===== config.mk =====
export PLATFORM = asap7
export DESIGN_NAME = posit_result_writer
export DESIGN_NICKNAME = d
export VERILOG_FILES = /design/src/rtl/posit_result_writer.sv
export SDC_FILE = /design/constraint.sdc
export NUM_CORES = 2
export LEC_CHECK = 0
export BUFFER_PORTS_ARGS = -buffer_cell BUFx3_ASAP7_75t_R
export CORE_MARGIN = 3
export CORE_UTILIZATION = 55
export CORNER = WC
export DETAILED_ROUTE_END_ITERATION = 6
export PLACE_DENSITY = 0.78
export SYNTH_ARGS = -nofsm -noshare
export SYNTH_HDL_FRONTEND = slang
export SYNTH_SLANG_ARGS = --single-unit

===== constraint.sdc =====
# times in ps, capacitances in fF
create_clock -name clk -period 2280 [get_ports clk]
set_input_delay 228 -clock clk [delete_from_list [all_inputs] [get_ports clk]]
set_output_delay 228 -clock clk [all_outputs]
set_load 0.5 [all_outputs]

===== src/rtl/posit_result_writer.sv =====
// Write-back stage for the posit FU: buffers tagged result records and emits one
// CCI-P c1 byte-mode line write per record, with outstanding-write tracking and a flush handshake.
module posit_result_writer #(
    parameter int DEPTH   = 8,
    parameter int MAX_OUT = 16
) (
    input  logic         clk,
    input  logic         reset_n,
    input  logic [41:0]  cfg_base_addr,
    input  logic [5:0]   cfg_gran,
    input  logic         in_valid,
    output logic         in_ready,
    input  logic [7:0]   in_tag,
    input  logic [36:0]  in_rec,
    input  logic         tx_almfull,
    output logic         wr_valid,
    output logic [41:0]  wr_addr,
    output logic [5:0]   wr_byte_start,
    output logic [5:0]   wr_byte_len,
    output logic [511:0] wr_data,
    input  logic         wr_rsp_valid,
    input  logic         flush_req,
    output logic         flush_done,
    output logic [4:0]   outstanding
);

    localparam int AW = $clog2(DEPTH);
    localparam logic [4:0] OUT_CAP = 5'(MAX_OUT);

    typedef enum logic [1:0] {S_RUN, S_DRAIN, S_DONE} state_t;

    state_t state_q, state_d;

    logic [44:0] mem [DEPTH];
    logic [AW:0] wr_ptr, rd_ptr;
    logic        empty, full, push, issue, rsp_eff;

    logic [44:0]  head;
    logic [7:0]   head_tag;
    logic [36:0]  head_rec;
    logic [11:0]  off;
    logic [511:0] word;
    logic [8:0]   shift;

    assign empty = (wr_ptr == rd_ptr);
    assign full  = (wr_ptr[AW] != rd_ptr[AW]) && (wr_ptr[AW-1:0] == rd_ptr[AW-1:0]);

    // Gated with reset_n so every output reads 0 while reset is held.
    assign in_ready = reset_n && !full && (state_q == S_RUN) && !flush_req;
    assign push     = in_valid && in_ready;
    assign issue    = !empty && !tx_almfull && (outstanding < OUT_CAP);
    assign rsp_eff  = wr_rsp_valid && (outstanding != 5'd0);

    assign head     = mem[rd_ptr[AW-1:0]];
    assign head_tag = head[44:37];
    assign head_rec = head[36:0];

    // Slot offset in bytes; only the low 12 bits are meaningful to the address math.
    assign off   = {6'b0, cfg_gran} * {4'b0, head_tag};
    assign word  = {475'b0, head_rec};
    assign shift = {off[5:0], 3'b000};

    // NOTE: storage array has no reset; validity comes solely from the reset pointers.
    always_ff @(posedge clk) begin
        if (push) mem[wr_ptr[AW-1:0]] <= {in_tag, in_rec};
    end

    // NOTE: sequential state uses non-blocking assignments so all flops update together.
    always_ff @(posedge clk or negedge reset_n) begin
        if (!reset_n) begin
            wr_ptr <= '0;
            rd_ptr <= '0;
        end else begin
            if (push)  wr_ptr <= wr_ptr + 1'b1;
            if (issue) rd_ptr <= rd_ptr + 1'b1;
        end
    end

    always_ff @(posedge clk or negedge reset_n) begin
        if (!reset_n) begin
            wr_valid      <= 1'b0;
            wr_addr       <= '0;
            wr_byte_start <= '0;
            wr_byte_len   <= '0;
            wr_data       <= '0;
        end else begin
            wr_valid <= issue;
            if (issue) begin
                wr_addr       <= cfg_base_addr + {36'b0, off[11:6]};
                wr_byte_start <= off[5:0];
                wr_byte_len   <= cfg_gran;
                wr_data       <= word << shift;
            end
        end
    end

    // A response with nothing outstanding is spurious and never lowers the count.
    always_ff @(posedge clk or negedge reset_n) begin
        if (!reset_n) begin
            outstanding <= '0;
        end else begin
            unique case ({issue, rsp_eff})
                2'b10:   outstanding <= outstanding + 5'd1;
                2'b01:   outstanding <= outstanding - 5'd1;
                default: outstanding <= outstanding;
            endcase
        end
    end

    always_ff @(posedge clk or negedge reset_n) begin
        if (!reset_n) state_q <= S_RUN;
        else          state_q <= state_d;
    end

    // NOTE: next state is defaulted first so no path through the case infers a latch.
    always_comb begin
        state_d = state_q;
        unique case (state_q)
            S_RUN:   if (flush_req) state_d = S_DRAIN;
            S_DRAIN: if (empty && (outstanding == 5'd0) && !issue) state_d = S_DONE;
            S_DONE:  if (!flush_req) state_d = S_RUN;
            default: state_d = S_RUN;
        endcase
    end

    assign flush_done = (state_q == S_DONE);

endmodule


===== asap7_excerpts/config.mk =====
# From asap7/config.mk (excerpt)
# A value set with ?= is a default, which the design's own settings replace.
export DONT_USE_CELLS          = *x1p*_ASAP7* *xp*_ASAP7*
export DONT_USE_CELLS          += SDF* ICG*
export IO_PLACER_H             ?= M4
export IO_PLACER_V             ?= M5
export PLACE_DENSITY ?= 0.60
export MIN_ROUTING_LAYER       ?= M2
export MIN_CLK_ROUTING_LAYER   ?= M4
export MAX_ROUTING_LAYER       ?= M7

===== asap7_excerpts/tech.lef =====
# From asap7/lef/asap7_tech_1x_201209.lef (excerpt)
LAYER M1
  TYPE ROUTING ;
  DIRECTION VERTICAL ;
  PITCH 0.036 ;
  WIDTH 0.018 ;
END M1
LAYER M2
  TYPE ROUTING ;
  DIRECTION HORIZONTAL ;
  WIDTH 0.018 ;
  PITCH 0.045 0.036 ;
END M2
LAYER M3
  TYPE ROUTING ;
  DIRECTION VERTICAL ;
  PITCH 0.036 ;
  WIDTH 0.018 ;
END M3
LAYER M4
  TYPE ROUTING ;
  DIRECTION HORIZONTAL ;
  PITCH 0.048 ;
  WIDTH 0.024 ;
END M4
LAYER M5
  TYPE ROUTING ;
  DIRECTION VERTICAL ;
  PITCH 0.048 ;
  WIDTH 0.024 ;
END M5
LAYER M6
  TYPE ROUTING ;
  DIRECTION HORIZONTAL ;
  PITCH 0.064 ;
  WIDTH 0.032 ;
END M6
LAYER M7
  TYPE ROUTING ;
  DIRECTION VERTICAL ;
  PITCH 0.064 ;
  WIDTH 0.032 ;
  TYPE ROUTING ;
  DIRECTION VERTICAL ;
END M7
# From asap7/lef/asap7sc7p5t_28_R_1x_220121a.lef (excerpt)
SITE asap7sc7p5t
  CLASS CORE ;
  SIZE 0.054 BY 0.270 ;
END asap7sc7p5t

===== asap7_excerpts/setRC.tcl =====
# From asap7/setRC.tcl (excerpt)
# kohm/um and fF/um, for estimates until the routed wires are extracted.
set_layer_rc -layer M2 -resistance 4.62311E-02 -capacitance 1.84542E-01
set_layer_rc -layer M3 -resistance 3.63251E-02 -capacitance 1.53955E-01
set_layer_rc -layer M4 -resistance 2.03083E-02 -capacitance 1.89434E-01
set_layer_rc -layer M5 -resistance 1.93005E-02 -capacitance 1.71593E-01
set_layer_rc -layer M6 -resistance 1.18619E-02 -capacitance 1.76146E-01
set_layer_rc -layer M7 -resistance 1.25311E-02 -capacitance 1.47030E-01
set_wire_rc -signal -resistance 3.23151E-02 -capacitance 1.73323E-01
set_wire_rc -clock -resistance 5.13971E-02 -capacitance 1.44549E-01

===== asap7_excerpts/cells.lib =====
/* An excerpt, not the whole library; the values are those that the flow read. It holds, for a
   selection of cell families, the type with the most total area after synthesis. It also covers
   part of the worst setup path after layout. Delay tables are given for some arcs of that path. Of
   an arc's conditions, only those that set its delay on the path are kept. The other tables are
   samples, cut to their first index points. Units and nominal conditions, the same in each file,
   are given once. Everything else is left out. */
/* asap7/lib/NLDM/asap7sc7p5t_AO_RVT_SS_nldm_211120.lib.gz */
library (asap7sc7p5t_AO_RVT_SS_nldm_211120) {
  delay_model : table_lookup;
  capacitive_load_unit (1,ff);
  leakage_power_unit : "1pW";
  time_unit : "1ps";
  voltage_unit : "1V";
  input_threshold_pct_fall : 50;
  input_threshold_pct_rise : 50;
  nom_temperature : 100;
  nom_voltage : 0.63;
  output_threshold_pct_fall : 50;
  output_threshold_pct_rise : 50;
  slew_lower_threshold_pct_fall : 10;
  slew_lower_threshold_pct_rise : 10;
  slew_upper_threshold_pct_fall : 90;
  slew_upper_threshold_pct_rise : 90;
  operating_conditions (PVT_0P63V_100C) {
    process : 1;
    temperature : 100;
    voltage : 0.63;
  }
  lu_table_template (delay_template_7x7_x1) {
    variable_1 : input_net_transition;
    variable_2 : total_output_net_capacitance;
  }
  cell (AO21x1_ASAP7_75t_R) {
    area : 0.08748;
    leakage_power () {
      value : 1595.57;
    }
    pin (Y) {
      direction : output;
      function : "(A1 * A2) + (B)";
    }
    pin (A1) {
      direction : input;
      capacitance : 0.514506;
    }
    pin (A2) {
      direction : input;
      capacitance : 0.528252;
    }
    pin (B) {
      direction : input;
      capacitance : 0.529141;
    }
  }
  cell (AOI221x1_ASAP7_75t_R) {
    area : 0.20412;
    pin (Y) {
      direction : output;
      function : "(!A1 * !B1 * !C) + (!A1 * !B2 * !C) + (!A2 * !B1 * !C) + (!A2 * !B2 * !C)";
      timing () {
        related_pin : "A2";
        timing_sense : negative_unate;
        timing_type : combinational;
        when : "(A1 * !B1 * !B2 * !C)";
        cell_fall (delay_template_7x7_x1) {
          index_1 ("5, 10, 20, 40, 80, 160, 320");
          index_2 ("0.72, 1.44, 2.88, 5.76, 11.52, 23.04, 46.08");
          values ( \
            "21.4501, 28.1186, 41.0536, 66.4809, 116.884, 217.374, 418.061", \
            "22.7279, 29.4241, 42.3628, 67.8046, 118.198, 218.733, 419.382", \
            "25.3132, 31.9979, 44.9345, 70.4168, 120.831, 221.358, 421.982", \
            "30.5255, 37.1917, 50.318, 75.7479, 126.088, 226.496, 427.209", \
            "39.1701, 46.9685, 60.9997, 86.5612, 136.509, 237.312, 438.037", \
            "52.7487, 62.3029, 78.8997, 107.288, 158.82, 258.503, 459.136", \
            "73.6378, 85.8465, 106.683, 141.62, 199.756, 302.812, 501.908" \
          );
        }
      }
    }
    pin (A1) {
      direction : input;
      capacitance : 0.820883;
    }
    pin (A2) {
      direction : input;
      capacitance : 0.775728;
    }
    pin (B1) {
      direction : input;
      capacitance : 0.822134;
    }
    pin (B2) {
      direction : input;
      capacitance : 0.782233;
    }
    pin (C) {
      direction : input;
      capacitance : 0.816621;
    }
  }
}
/* asap7/lib/NLDM/asap7sc7p5t_INVBUF_RVT_SS_nldm_220122.lib.gz */
library (asap7sc7p5t_INVBUF_RVT_SS_nldm_211120) {
  lu_table_template (delay_template_7x7_x1) {
    variable_1 : input_net_transition;
    variable_2 : total_output_net_capacitance;
  }
  cell (BUFx5_ASAP7_75t_R) {
    area : 0.11664;
    pin (Y) {
      direction : output;
      function : "A";
      timing () {
        related_pin : "A";
        timing_sense : positive_unate;
        timing_type : combinational;
        cell_rise (delay_template_7x7_x1) {
          index_1 ("5, 10, 20, 40, 80, 160, 320");
          index_2 ("2.88, 5.76, 11.52, 23.04, 46.08, 92.16, 184.32");
          values ( \
            "28.4303, 33.251, 41.5896, 56.9853, 86.9638, 146.512, 265.344", \
            "30.1828, 34.9991, 43.3226, 58.7271, 88.7125, 148.28, 267.096", \
            "34.0403, 38.8452, 46.9671, 62.3633, 92.3516, 151.897, 270.726", \
            "41.3653, 46.1307, 54.3729, 69.5564, 99.6593, 159.125, 277.988", \
            "53.5547, 58.4828, 66.8508, 82.1981, 112.096, 171.504, 290.348", \
            "70.3586, 75.7065, 84.4135, 99.8449, 129.812, 189.369, 308.003", \
            "92.9818, 99.1185, 108.501, 124.484, 154.519, 213.86, 332.492" \
          );
        }
      }
    }
    pin (A) {
      direction : input;
      capacitance : 0.587514;
    }
  }
}
/* asap7/lib/NLDM/asap7sc7p5t_OA_RVT_SS_nldm_211120.lib.gz */
library (asap7sc7p5t_OA_RVT_SS_nldm_211120) {
  power_lut_template (power_template_7x7_x1) {
    variable_1 : input_transition_time;
    variable_2 : total_output_net_capacitance;
  }
  cell (OAI22x1_ASAP7_75t_R) {
    area : 0.1458;
    leakage_power () {
      value : 2409.13;
    }
    pin (Y) {
      direction : output;
      function : "(!A1 * !A2) + (!B1 * !B2)";
      internal_power () {
        related_pin : "B2";
        when : "(!A1 * A2 * !B1)";
        rise_power (power_template_7x7_x1) {
          index_1 ("5, 10, 20");
          index_2 ("0.72, 1.44, 2.88");
          values ( \
            "0.296394, 0.297333, 0.29817", \
            "0.29278, 0.29326, 0.295297", \
            "0.289758, 0.288734, 0.292128" \
          );
        }
      }
    }
    pin (A1) {
      direction : input;
      capacitance : 0.986373;
    }
    pin (A2) {
      direction : input;
      capacitance : 1.12479;
    }
    pin (B1) {
      direction : input;
      capacitance : 0.900174;
    }
    pin (B2) {
      direction : input;
      capacitance : 1.03847;
    }
  }
}
/* asap7/lib/NLDM/asap7sc7p5t_SEQ_RVT_SS_nldm_220123.lib */
library (asap7sc7p5t_SEQ_RVT_SS_nldm_220123) {
  power_lut_template (passive_power_template_7x1) {
    variable_1 : input_transition_time;
  }
  cell (DFFASRHQNx1_ASAP7_75t_R) {
    area : 0.37908;
    leakage_power () {
      value : 4004.39;
    }
    pin (QN) {
      direction : output;
      function : "IQN";
    }
    pin (CLK) {
      direction : input;
      capacitance : 0.433982;
      internal_power () {
        when : "(!D * !RESETN * !SETN * !QN)";
        rise_power (passive_power_template_7x1) {
          index_1 ("5, 10, 20");
          values ( \
            "0.212268, 0.210696, 0.208206" \
          );
        }
      }
    }
    pin (D) {
      direction : input;
      capacitance : 0.527811;
    }
    pin (RESETN) {
      direction : input;
      capacitance : 0.704025;
    }
    pin (SETN) {
      direction : input;
      capacitance : 1.02641;
    }
    ff (IQN,IQNN) {
      clear : "!SETN";
      clocked_on : "CLK";
      next_state : "!D";
      preset : "!RESETN";
    }
  }
}
/* asap7/lib/NLDM/asap7sc7p5t_SIMPLE_RVT_SS_nldm_211120.lib.gz */
library (asap7sc7p5t_SIMPLE_RVT_SS_nldm_211120) {
  lu_table_template (delay_template_7x7_x1) {
    variable_1 : input_net_transition;
    variable_2 : total_output_net_capacitance;
  }
  cell (FAx1_ASAP7_75t_R) {
    area : 0.20412;
    pin (CON) {
      direction : output;
      function : "(!A * !B) + (!A * !CI) + (!B * !CI)";
    }
    pin (SN) {
      direction : output;
      function : "(A * B * !CI) + (A * !B * CI) + (!A * B * CI) + (!A * !B * !CI)";
      timing () {
        related_pin : "CI";
        timing_sense : non_unate;
        timing_type : combinational;
        cell_fall (delay_template_7x7_x1) {
          index_1 ("5, 10, 20, 40, 80, 160, 320");
          index_2 ("0.72, 1.44, 2.88, 5.76, 11.52, 23.04, 46.08");
          values ( \
            "56.3075, 78.4025, 122.069, 209.16, 383.219, 730.511, 1426.14", \
            "57.432, 79.6795, 123.472, 210.857, 384.517, 732.077, 1427.81", \
            "60.3118, 82.4697, 126.206, 213.681, 387.4, 735.113, 1430.65", \
            "65.8908, 87.9102, 131.954, 219.556, 393.274, 741.069, 1436.54", \
            "77.0041, 100.168, 144.873, 230.908, 405.218, 752.861, 1448.42", \
            "93.9464, 120.632, 168.31, 255.408, 429.187, 776.924, 1472.21", \
            "116.048, 148.639, 206.048, 303.409, 480.23, 825.524, 1520.3" \
          );
        }
      }
    }
    pin (A) {
      direction : input;
      capacitance : 1.68142;
    }
    pin (B) {
      direction : input;
      capacitance : 1.83977;
    }
    pin (CI) {
      direction : input;
      capacitance : 1.3961;
    }
  }
}

After elaboration in Yosys (flattened, before gate mapping)
Memory sizes are Yosys's and may differ from the RTL's.
Cells that the tools add are included.
Widths: inputs -> output; s select.
{"block": "classes", "eq_ne": 10, "reduce_logical": 20, "mux": 7, "n_lt_le_gt_ge": 1, "mul": 1, "add_sub_neg": 5, "n_shift": 1}
{"op": "$shl 37x9->512", "count": 1}
{"op": "$add 42x6->42", "count": 1}
{"op": "$mul 6x8->12", "count": 1}
{"op": "$logic_and 1x1->1", "count": 10}
{"op": "$pmux 5 s2", "count": 1}
{"op": "$add 4x1->4 const B", "count": 2}
{"op": "$mux 2", "count": 3}
{"op": "$ne 2x2->1 const B", "count": 3}
{"op": "$pmux 2 s3", "count": 1}
{"op": "$add 5x1->5 const B", "count": 1}
{"op": "$logic_not 1->1", "count": 5}
{"op": "$logic_not 5->1", "count": 1}
{"op": "$lt 5x5->1 const B", "count": 1}
{"op": "$reduce_bool 5->1", "count": 1}
{"op": "$sub 5x1->5 const B", "count": 1}
{"op": "$eq 2x1->1 const B", "count": 2}
{"op": "$eq 2x2->1 const B", "count": 2}
{"op": "$eq 4x4->1", "count": 1}
{"op": "$eq 3x3->1", "count": 1}
{"op": "$reduce_and 3->1", "count": 1}
{"op": "$logic_not 2->1", "count": 1}
{"op": "$mux 1", "count": 2}
{"op": "$reduce_bool 2->1", "count": 1}
{"op": "$ne 1x1->1", "count": 1}
{"block": "word_totals", "word_cells": 55, "out_inout_bits": 574, "register_bits": 582, "ram_bits": 360, "inputBits": 99, "n_memories": 1}
{"memory": "mem", "depth": 8, "word_bits": 45, "read_ports": 1, "rd_ports_with_merged_regs": 0, "wr": 1, "line": "34", "rtl": "logic [44:0] mem [DEPTH];"}

Depth between registers and ports, before layout
{"block": "depth", "depth_word": 9, "ltp_mapped": 32, "ltp_nobuf": 25}

Least setup slack after synthesis
No wires, ideal clock.
{"block": "synth_timing", "path_kind": "register to register", "start": "register rd_ptr[0]", "end": "register wr_addr[26]", "synth_period_minus_slack_ps": 1699.0, "arrival_ps": 1664.9, "required_ps": 2245.9, "slack_ps": 581.0, "n_path_buf": 8, "path_stages_with_launch": 32, "setup_time_ps": 34.1, "cell_sequence": "DFFASRHQNx1 -> BUFx6f -> BUFx4f -> BUFx6f -> BUFx3 -> BUFx2 -> BUFx3 -> BUFx2 -> BUFx2 -> OA211x2 -> OR3x1 -> OA21x2 -> AND2x2 -> FAx1 -> XOR2x2 -> FAx1 -> FAx1 -> INVx1 -> FAx1 -> XNOR2x2 -> AND2x2 -> FAx1 -> OR2x2 -> OA31x2 -> OA21x2 -> AOI221x1 -> MAJx2 -> AND2x2 -> AND3x1 -> AND5x1 -> XOR2x2 -> OA21x2"}
{"block": "synth_between", "elab_chain_cells": 4, "word_cells_on_any_way": 7, "cone_classes": "add/sub: 1; mul: 1; eq/ne: 1; reduce/logical: 3; memory: 1"}
{"element": "from (decl)", "line": "35", "rtl": "logic [AW:0] wr_ptr, rd_ptr;"}
{"element": "from (signal assigned)", "line": "75", "rtl": "if (issue) rd_ptr <= rd_ptr + 1'b1;"}
{"element": "branches (longest 4 deep; another with $mem_v2 8x45)"}
{"element": "to (signal assigned)", "line": "89", "rtl": "wr_addr <= cfg_base_addr + {36'b0, off[11:6]};"}
{"element": "to (decl)", "line": "17", "rtl": "output logic [41:0] wr_addr,"}
Several ways; the timed one is not identified.
A chain may end at the register's enable or synchronous reset.

Worst setup path in the final report
{"block": "layout_timing", "start": "register rd_ptr[1]", "end": "register wr_addr[26]"}
Same word-level chain as after synthesis.

Cells and area after synthesis, for the excerpt's cell types
{"cell_type": "DFFASRHQNx1", "count": 582, "area_um2": 220.625}
{"cell_type": "OAI22x1", "count": 345, "area_um2": 50.301}
{"cell_type": "AO21x1", "count": 492, "area_um2": 43.040}
{"cell_type": "FAx1", "count": 26, "area_um2": 5.307}
{"cell_type": "AOI221x1", "count": 2, "area_um2": 0.408}
{"cell_type": "types not in the excerpt (44)", "count": 3236, "area_um2": 343.767}
{"cell_type": "total", "count": 4683, "area_um2": 663.448}

Cell delays on the worst setup path of the routed design
With extracted wires. A load is pins plus wire; the timer also models wire resistance, so a delay can differ from the table's value at that load.
{"block": "layout_path_start", "path_kind": "register to register", "launch_clock_arrival_ps": 155.6}
{"cell_type": "DFFASRHQNx1", "arc": "CLK to QN", "edge_in_out": "rise to rise", "wire_delay_in_ps": 0.0, "input_transition_ps": 25.0, "load_cap_fF": 15.55, "cell_delay_ps": 190.0}
{"cell_type": "BUFx5", "arc": "A to Y", "edge_in_out": "rise to rise", "wire_delay_in_ps": 2.1, "input_transition_ps": 245.6, "load_cap_fF": 66.10, "cell_delay_ps": 149.7}
{"cell_type": "OR3x1", "arc": "A to Y", "edge_in_out": "rise to rise", "wire_delay_in_ps": 23.4, "input_transition_ps": 232.6, "load_cap_fF": 3.70, "cell_delay_ps": 72.3}
{"cell_type": "AND3x1", "arc": "C to Y", "edge_in_out": "rise to rise", "wire_delay_in_ps": 0.5, "input_transition_ps": 61.8, "load_cap_fF": 1.57, "cell_delay_ps": 51.4}
{"cell_type": "FAx1", "arc": "CI to SN", "edge_in_out": "rise to fall", "wire_delay_in_ps": 0.2, "input_transition_ps": 32.5, "load_cap_fF": 2.21, "cell_delay_ps": 108.7}
{"cell_type": "XOR2x2", "arc": "A to Y", "edge_in_out": "fall to rise", "wire_delay_in_ps": 0.3, "input_transition_ps": 109.8, "load_cap_fF": 1.87, "cell_delay_ps": 74.0}
{"cell_type": "FAx1", "arc": "B to SN", "edge_in_out": "rise to fall", "wire_delay_in_ps": 0.1, "input_transition_ps": 24.9, "load_cap_fF": 3.94, "cell_delay_ps": 159.8}
{"cell_type": "FAx1", "arc": "B to CON", "edge_in_out": "fall to rise", "wire_delay_in_ps": 0.2, "input_transition_ps": 188.2, "load_cap_fF": 0.67, "cell_delay_ps": 69.8}
{"cell_type": "INVx1", "arc": "A to Y", "edge_in_out": "rise to fall", "wire_delay_in_ps": 0.1, "input_transition_ps": 92.4, "load_cap_fF": 2.82, "cell_delay_ps": 45.9}
{"cell_type": "FAx1", "arc": "A to CON", "edge_in_out": "fall to rise", "wire_delay_in_ps": 0.1, "input_transition_ps": 50.2, "load_cap_fF": 2.23, "cell_delay_ps": 61.0}
{"cell_type": "XNOR2x2", "arc": "A to Y", "edge_in_out": "rise to fall", "wire_delay_in_ps": 0.1, "input_transition_ps": 119.8, "load_cap_fF": 1.53, "cell_delay_ps": 77.7}
{"cell_type": "AND2x2", "arc": "B to Y", "edge_in_out": "fall to fall", "wire_delay_in_ps": 0.1, "input_transition_ps": 20.7, "load_cap_fF": 3.67, "cell_delay_ps": 40.7}
{"cell_type": "FAx1", "arc": "CI to CON", "edge_in_out": "fall to rise", "wire_delay_in_ps": 0.3, "input_transition_ps": 26.9, "load_cap_fF": 2.12, "cell_delay_ps": 52.5}
{"cell_type": "OR2x2", "arc": "A to Y", "edge_in_out": "rise to rise", "wire_delay_in_ps": 0.1, "input_transition_ps": 90.2, "load_cap_fF": 0.53, "cell_delay_ps": 49.1}
{"cell_type": "OA31x2", "arc": "B1 to Y", "edge_in_out": "rise to rise", "wire_delay_in_ps": 0.0, "input_transition_ps": 14.4, "load_cap_fF": 1.30, "cell_delay_ps": 42.0}
{"cell_type": "OA21x2", "arc": "B to Y", "edge_in_out": "rise to rise", "wire_delay_in_ps": 0.1, "input_transition_ps": 20.1, "load_cap_fF": 1.48, "cell_delay_ps": 35.4}
{"cell_type": "AOI221x1", "arc": "A2 to Y", "edge_in_out": "rise to fall", "wire_delay_in_ps": 0.1, "input_transition_ps": 19.7, "load_cap_fF": 1.03, "cell_delay_ps": 28.1}
{"cell_type": "MAJx2", "arc": "C to Y", "edge_in_out": "fall to fall", "wire_delay_in_ps": 0.1, "input_transition_ps": 38.8, "load_cap_fF": 7.34, "cell_delay_ps": 68.2}
{"cell_type": "AND2x2", "arc": "A to Y", "edge_in_out": "fall to fall", "wire_delay_in_ps": 2.1, "input_transition_ps": 51.0, "load_cap_fF": 3.31, "cell_delay_ps": 51.6}
{"cell_type": "AND3x1", "arc": "C to Y", "edge_in_out": "fall to fall", "wire_delay_in_ps": 0.1, "input_transition_ps": 25.5, "load_cap_fF": 4.15, "cell_delay_ps": 46.6}
{"cell_type": "AND5x1", "arc": "E to Y", "edge_in_out": "fall to fall", "wire_delay_in_ps": 0.7, "input_transition_ps": 48.7, "load_cap_fF": 1.03, "cell_delay_ps": 51.2}
{"cell_type": "XOR2x2", "arc": "B to Y", "edge_in_out": "fall to rise", "wire_delay_in_ps": 0.1, "input_transition_ps": 17.2, "load_cap_fF": 0.59, "cell_delay_ps": 48.8}
{"cell_type": "OA21x2", "arc": "A2 to Y", "edge_in_out": "rise to rise", "wire_delay_in_ps": 0.0, "input_transition_ps": 14.1, "load_cap_fF": 0.73, "cell_delay_ps": 29.6}
{"block": "layout_capture", "arrival_ps": 1790.7, "required_ps": 2396.5, "slack_ps": 605.8}

==> results.py <==
metrics = {
    "critical_path": {
        "worst_path_most_repeated_cell": "FAx1",
        "crit_chain": "BUFx5, OR3x1, AND3x1, FAx1, XOR2x2, FAx1, FAx1, INVx1, FAx1, XNOR2x2, AND2x2, FAx1, OR2x2, OA31x2, OA21x2, AOI221x1, MAJx2, AND2x2, AND3x1, AND5x1, XOR2x2, OA21x2",
        "cpPeakStageDelay_ps": 190,
        "cp_data_required_time_ps": 2397,
        "crit_type": "reg2reg",
        "arrival_ps": 1791,
        "cpMaxStageDelayCell": "DFFASRHQNx1",
        "cp-end-kind": "flop",
        "path_max_fanout": 84,
        "critPathLaunchType": "flop",
    },
    "synth": {
        "ys_seq_elements": 942,
        "avgSynthCellArea_um2": 0.1417,
        "yosys.cell_types.count": 49,
        "synth_most_common_cell": "INVx1",
        "synthTopCellsByArea": "DFFASRHQNx1 33%, DFFHQNx1 16%, OAI22x1 7.6%",
        "yosysWarningCount": 1,
        "synth_top_area_share_pct": 33.25,
        "syn_area_um2": 663.4,
        "yosys.area.top_type": "DFFASRHQNx1",
        "async_flop_share_pct": 61.78,
        "synthTopCellsByCount": "769 x INVx1, 582 x DFFASRHQNx1, 492 x AO21x1",
        "yosysSeqAreaShare_pct": 49.08,
        "synthFlopType": "DFFASRHQNx1",
        "synthCells": 4683,
    },
    "clocking": {
        "cts_tree": "built",
        "clkSlewWorstSetupHoldPaths_ps": 25,
        "cts_setup_buffers": 0,
        "ctsRootBufferMaster": "BUFx8",
        "clock_path_buffers": 3,
        "cts_hold_buf": 0,
        "clock_latency_ps": 159,
        "cts_resized": 0,
        "numClockSinks": 942,
        "cts_htree_levels": 2,
        "cts_buffers": 51,
    },
    "finish": {
        "fillerInstances": 6102,
        "stdcell_area_um2": 752.4,
        "instances_no_fill": 5978,
        "register_area_um2": 325.6,
        "multi_input_area_um2": 270.6,
        "diodes": 0,
        "drive_gt1_share_pct": 25.18,
        "nNetsFinal": 5743,
        "area_delta_synth_final_pct": 13.41,
    },
    "route": {
        "routedWlPerCell_um": 3.318,
        "ant_nets": 0,
        "drt_iter0_markers": 1649,
        "wl_mm": 19.83,
        "wl_m4_mm": 3.660,
        "drtPass1Iterations": 4,
        "m3_wirelength_mm": 9.227,
        "wl_m2_mm": 5.947,
        "route.vias.total": 48490,
        "drc": 0,
        "vias_per_cell": 8.111,
    },
    "global_routing": {
        "grt_pass1_wl_mm": 27.64,
        "globalRouteTotalUtil_pct": 13.66,
        "grt_pass1_vias": 40070,
        "grt_max_degree": 90,
        "grt_overflow": 0,
    },
    "floorplanning": {
        "io_pins": 673,
        "die_y_um": 40.73,
        "rows": 127,
        "die_x_um": 40.73,
        "dieArea_um2": 1659,
        "start_util_pct": 55.81,
        "coreArea_um2": 1189,
    },
    "sta": {
        "period_needed_ps": 1674,
        "max_freq_mhz": 597.3,
        "worst_pin_slew_ps": 295.7,
        "fin_setup_tns_ps": 0,
        "grt_setup_unrepaired": "false",
        "finalHoldViolations": 0,
        "min_period_over_period_pct": 73.43,
        "hold_slack_ps": 64.63,
        "setup_viol": 0,
        "skew_ps": 17.70,
        "relSlewSlack_pct": 7.608,
        "final_max_slew_viol_count": 0,
    },
    "place": {
        "placed_cell_area_um2": 730.3,
        "place_congestion": 0.6282,
        "port_buffers": 672,
        "placed_cells": 5883,
        "dp_hpwl_mm": 14.82,
    },
    "job": {
        "maxCapViolCount": 0,
    },
    "worst_hold_path": {
        "min_path_type": "in2async",
    },
    "run_status": {
        "status": "finished, final reports clean",
    },
}
-- sequential cells by signal (all words and copies together), names as in the netlist --
register,flops
wr_ptr,4
wr_data,512
wr_byte_len,6
mem,360
wr_addr,42
rd_ptr,4
wr_valid,1
outstanding,5
wr_byte_start,6
state_q,2
-- stage by stage --
stage | utilization (%) | setup WS, ps
2_1_floorplan | - | 581.0
3_3_place_gp | 61.43 | 647.6
3_5_place_dp | 61.43 | 623.8
4_1_cts | 63.29 | 612.3
5_1_grt | 63.29 | 539.3
6_report | 63.29 | 605.8
-- path summary, 6_finish.rpt --
| path | from | to | slack, ps | cells after the start |
|---|---|---|---|---|
| min in group clk | wr_data[217] | wr_data[217] | 83 | 1 |
| setup reg to reg | rd_ptr[1] | wr_addr[26] | 606 | 22 |
| hold / removal | reset_n | wr_data[434] | 65 | 1 |
| setup / recovery | rd_ptr[1] | wr_addr[26] | 606 | 22 |
| max in group asynchronous | reset_n | wr_data[451] | 1878 | 3 |
| hold reg to reg | wr_data[217] | wr_data[217] | 83 | 1 |
-- layout make-up --
cell class	instances	share of cell area (%)
flip-flops and latches	942	43.27
multi-input cells	2530	35.97
repair buffers	741	8.710
inverters	770	4.490
tie cells	582	3.383
clock buffers	77	2.628
well taps	318	1.232
clock inverters	18	0.3159
-- layout by cell type (no fill, tap or decap), types with 31 or more instances in the layout --
master / Yosys / layout
OA21x2: 106 / 106
AO21x1: 492 / 492
DFFASRHQNx1: 582 / 582
BUFx2: 388 / 35
TIEHIx1: 1 / 582
NOR2x1: 379 / 379
OR3x1: 69 / 69
AND4x1: 31 / 31
BUFx16f: 0 / 46
OA211x2: 194 / 194
DFFHQNx1: 360 / 360
XNOR2x2: 38 / 38
AND3x1: 134 / 134
BUFx3: 44 / 685
AND2x2: 100 / 100
INVx1: 769 / 766
XOR2x2: 41 / 41
OAI21x1: 44 / 44
AO32x1: 101 / 101
OR2x2: 58 / 58
OAI22x1: 345 / 345
NAND2x1: 223 / 223
AO221x1: 32 / 32
-- kinds of logic after synthesis --
kind of cell             after synthesis  synth area share, %
buffers and inverters               1210                10.13
AO/OA/AOI/OAI                       1383                23.90
adder cells (fa/ha/maj)               38                1.037
AND/OR/NAND/NOR                     1026                13.84
XOR/XNOR                              83                2.015
flip-flops                           942                49.08
other                                  1             0.006593
-- worst max-delay path: cells and delay by family (launching register included) --
| family | cells | cell delay [ps] |
|---|---|---|
| flops | 1 | 190 |
| compound gates | 4 | 135 |
| buf+inv | 2 | 196 |
| fa+ha+maj | 6 | 520 |
| xor+xnor | 3 | 200 |
| simple gates | 7 | 363 |
-- routing by layer --
metal,vias up,part of all wire (%),track usage [%]
M7,-,0.015,0
M6,6,0.10,0.04050
M5,20,4.9,3.740
M4,622,18,7.666
M3,4435,47,26.81
M2,26720,30,28.88
M1,16690,-,-
Power is not shown: default switching activity piles up to over one toggle a cycle in this logic, so the estimate is an artifact.
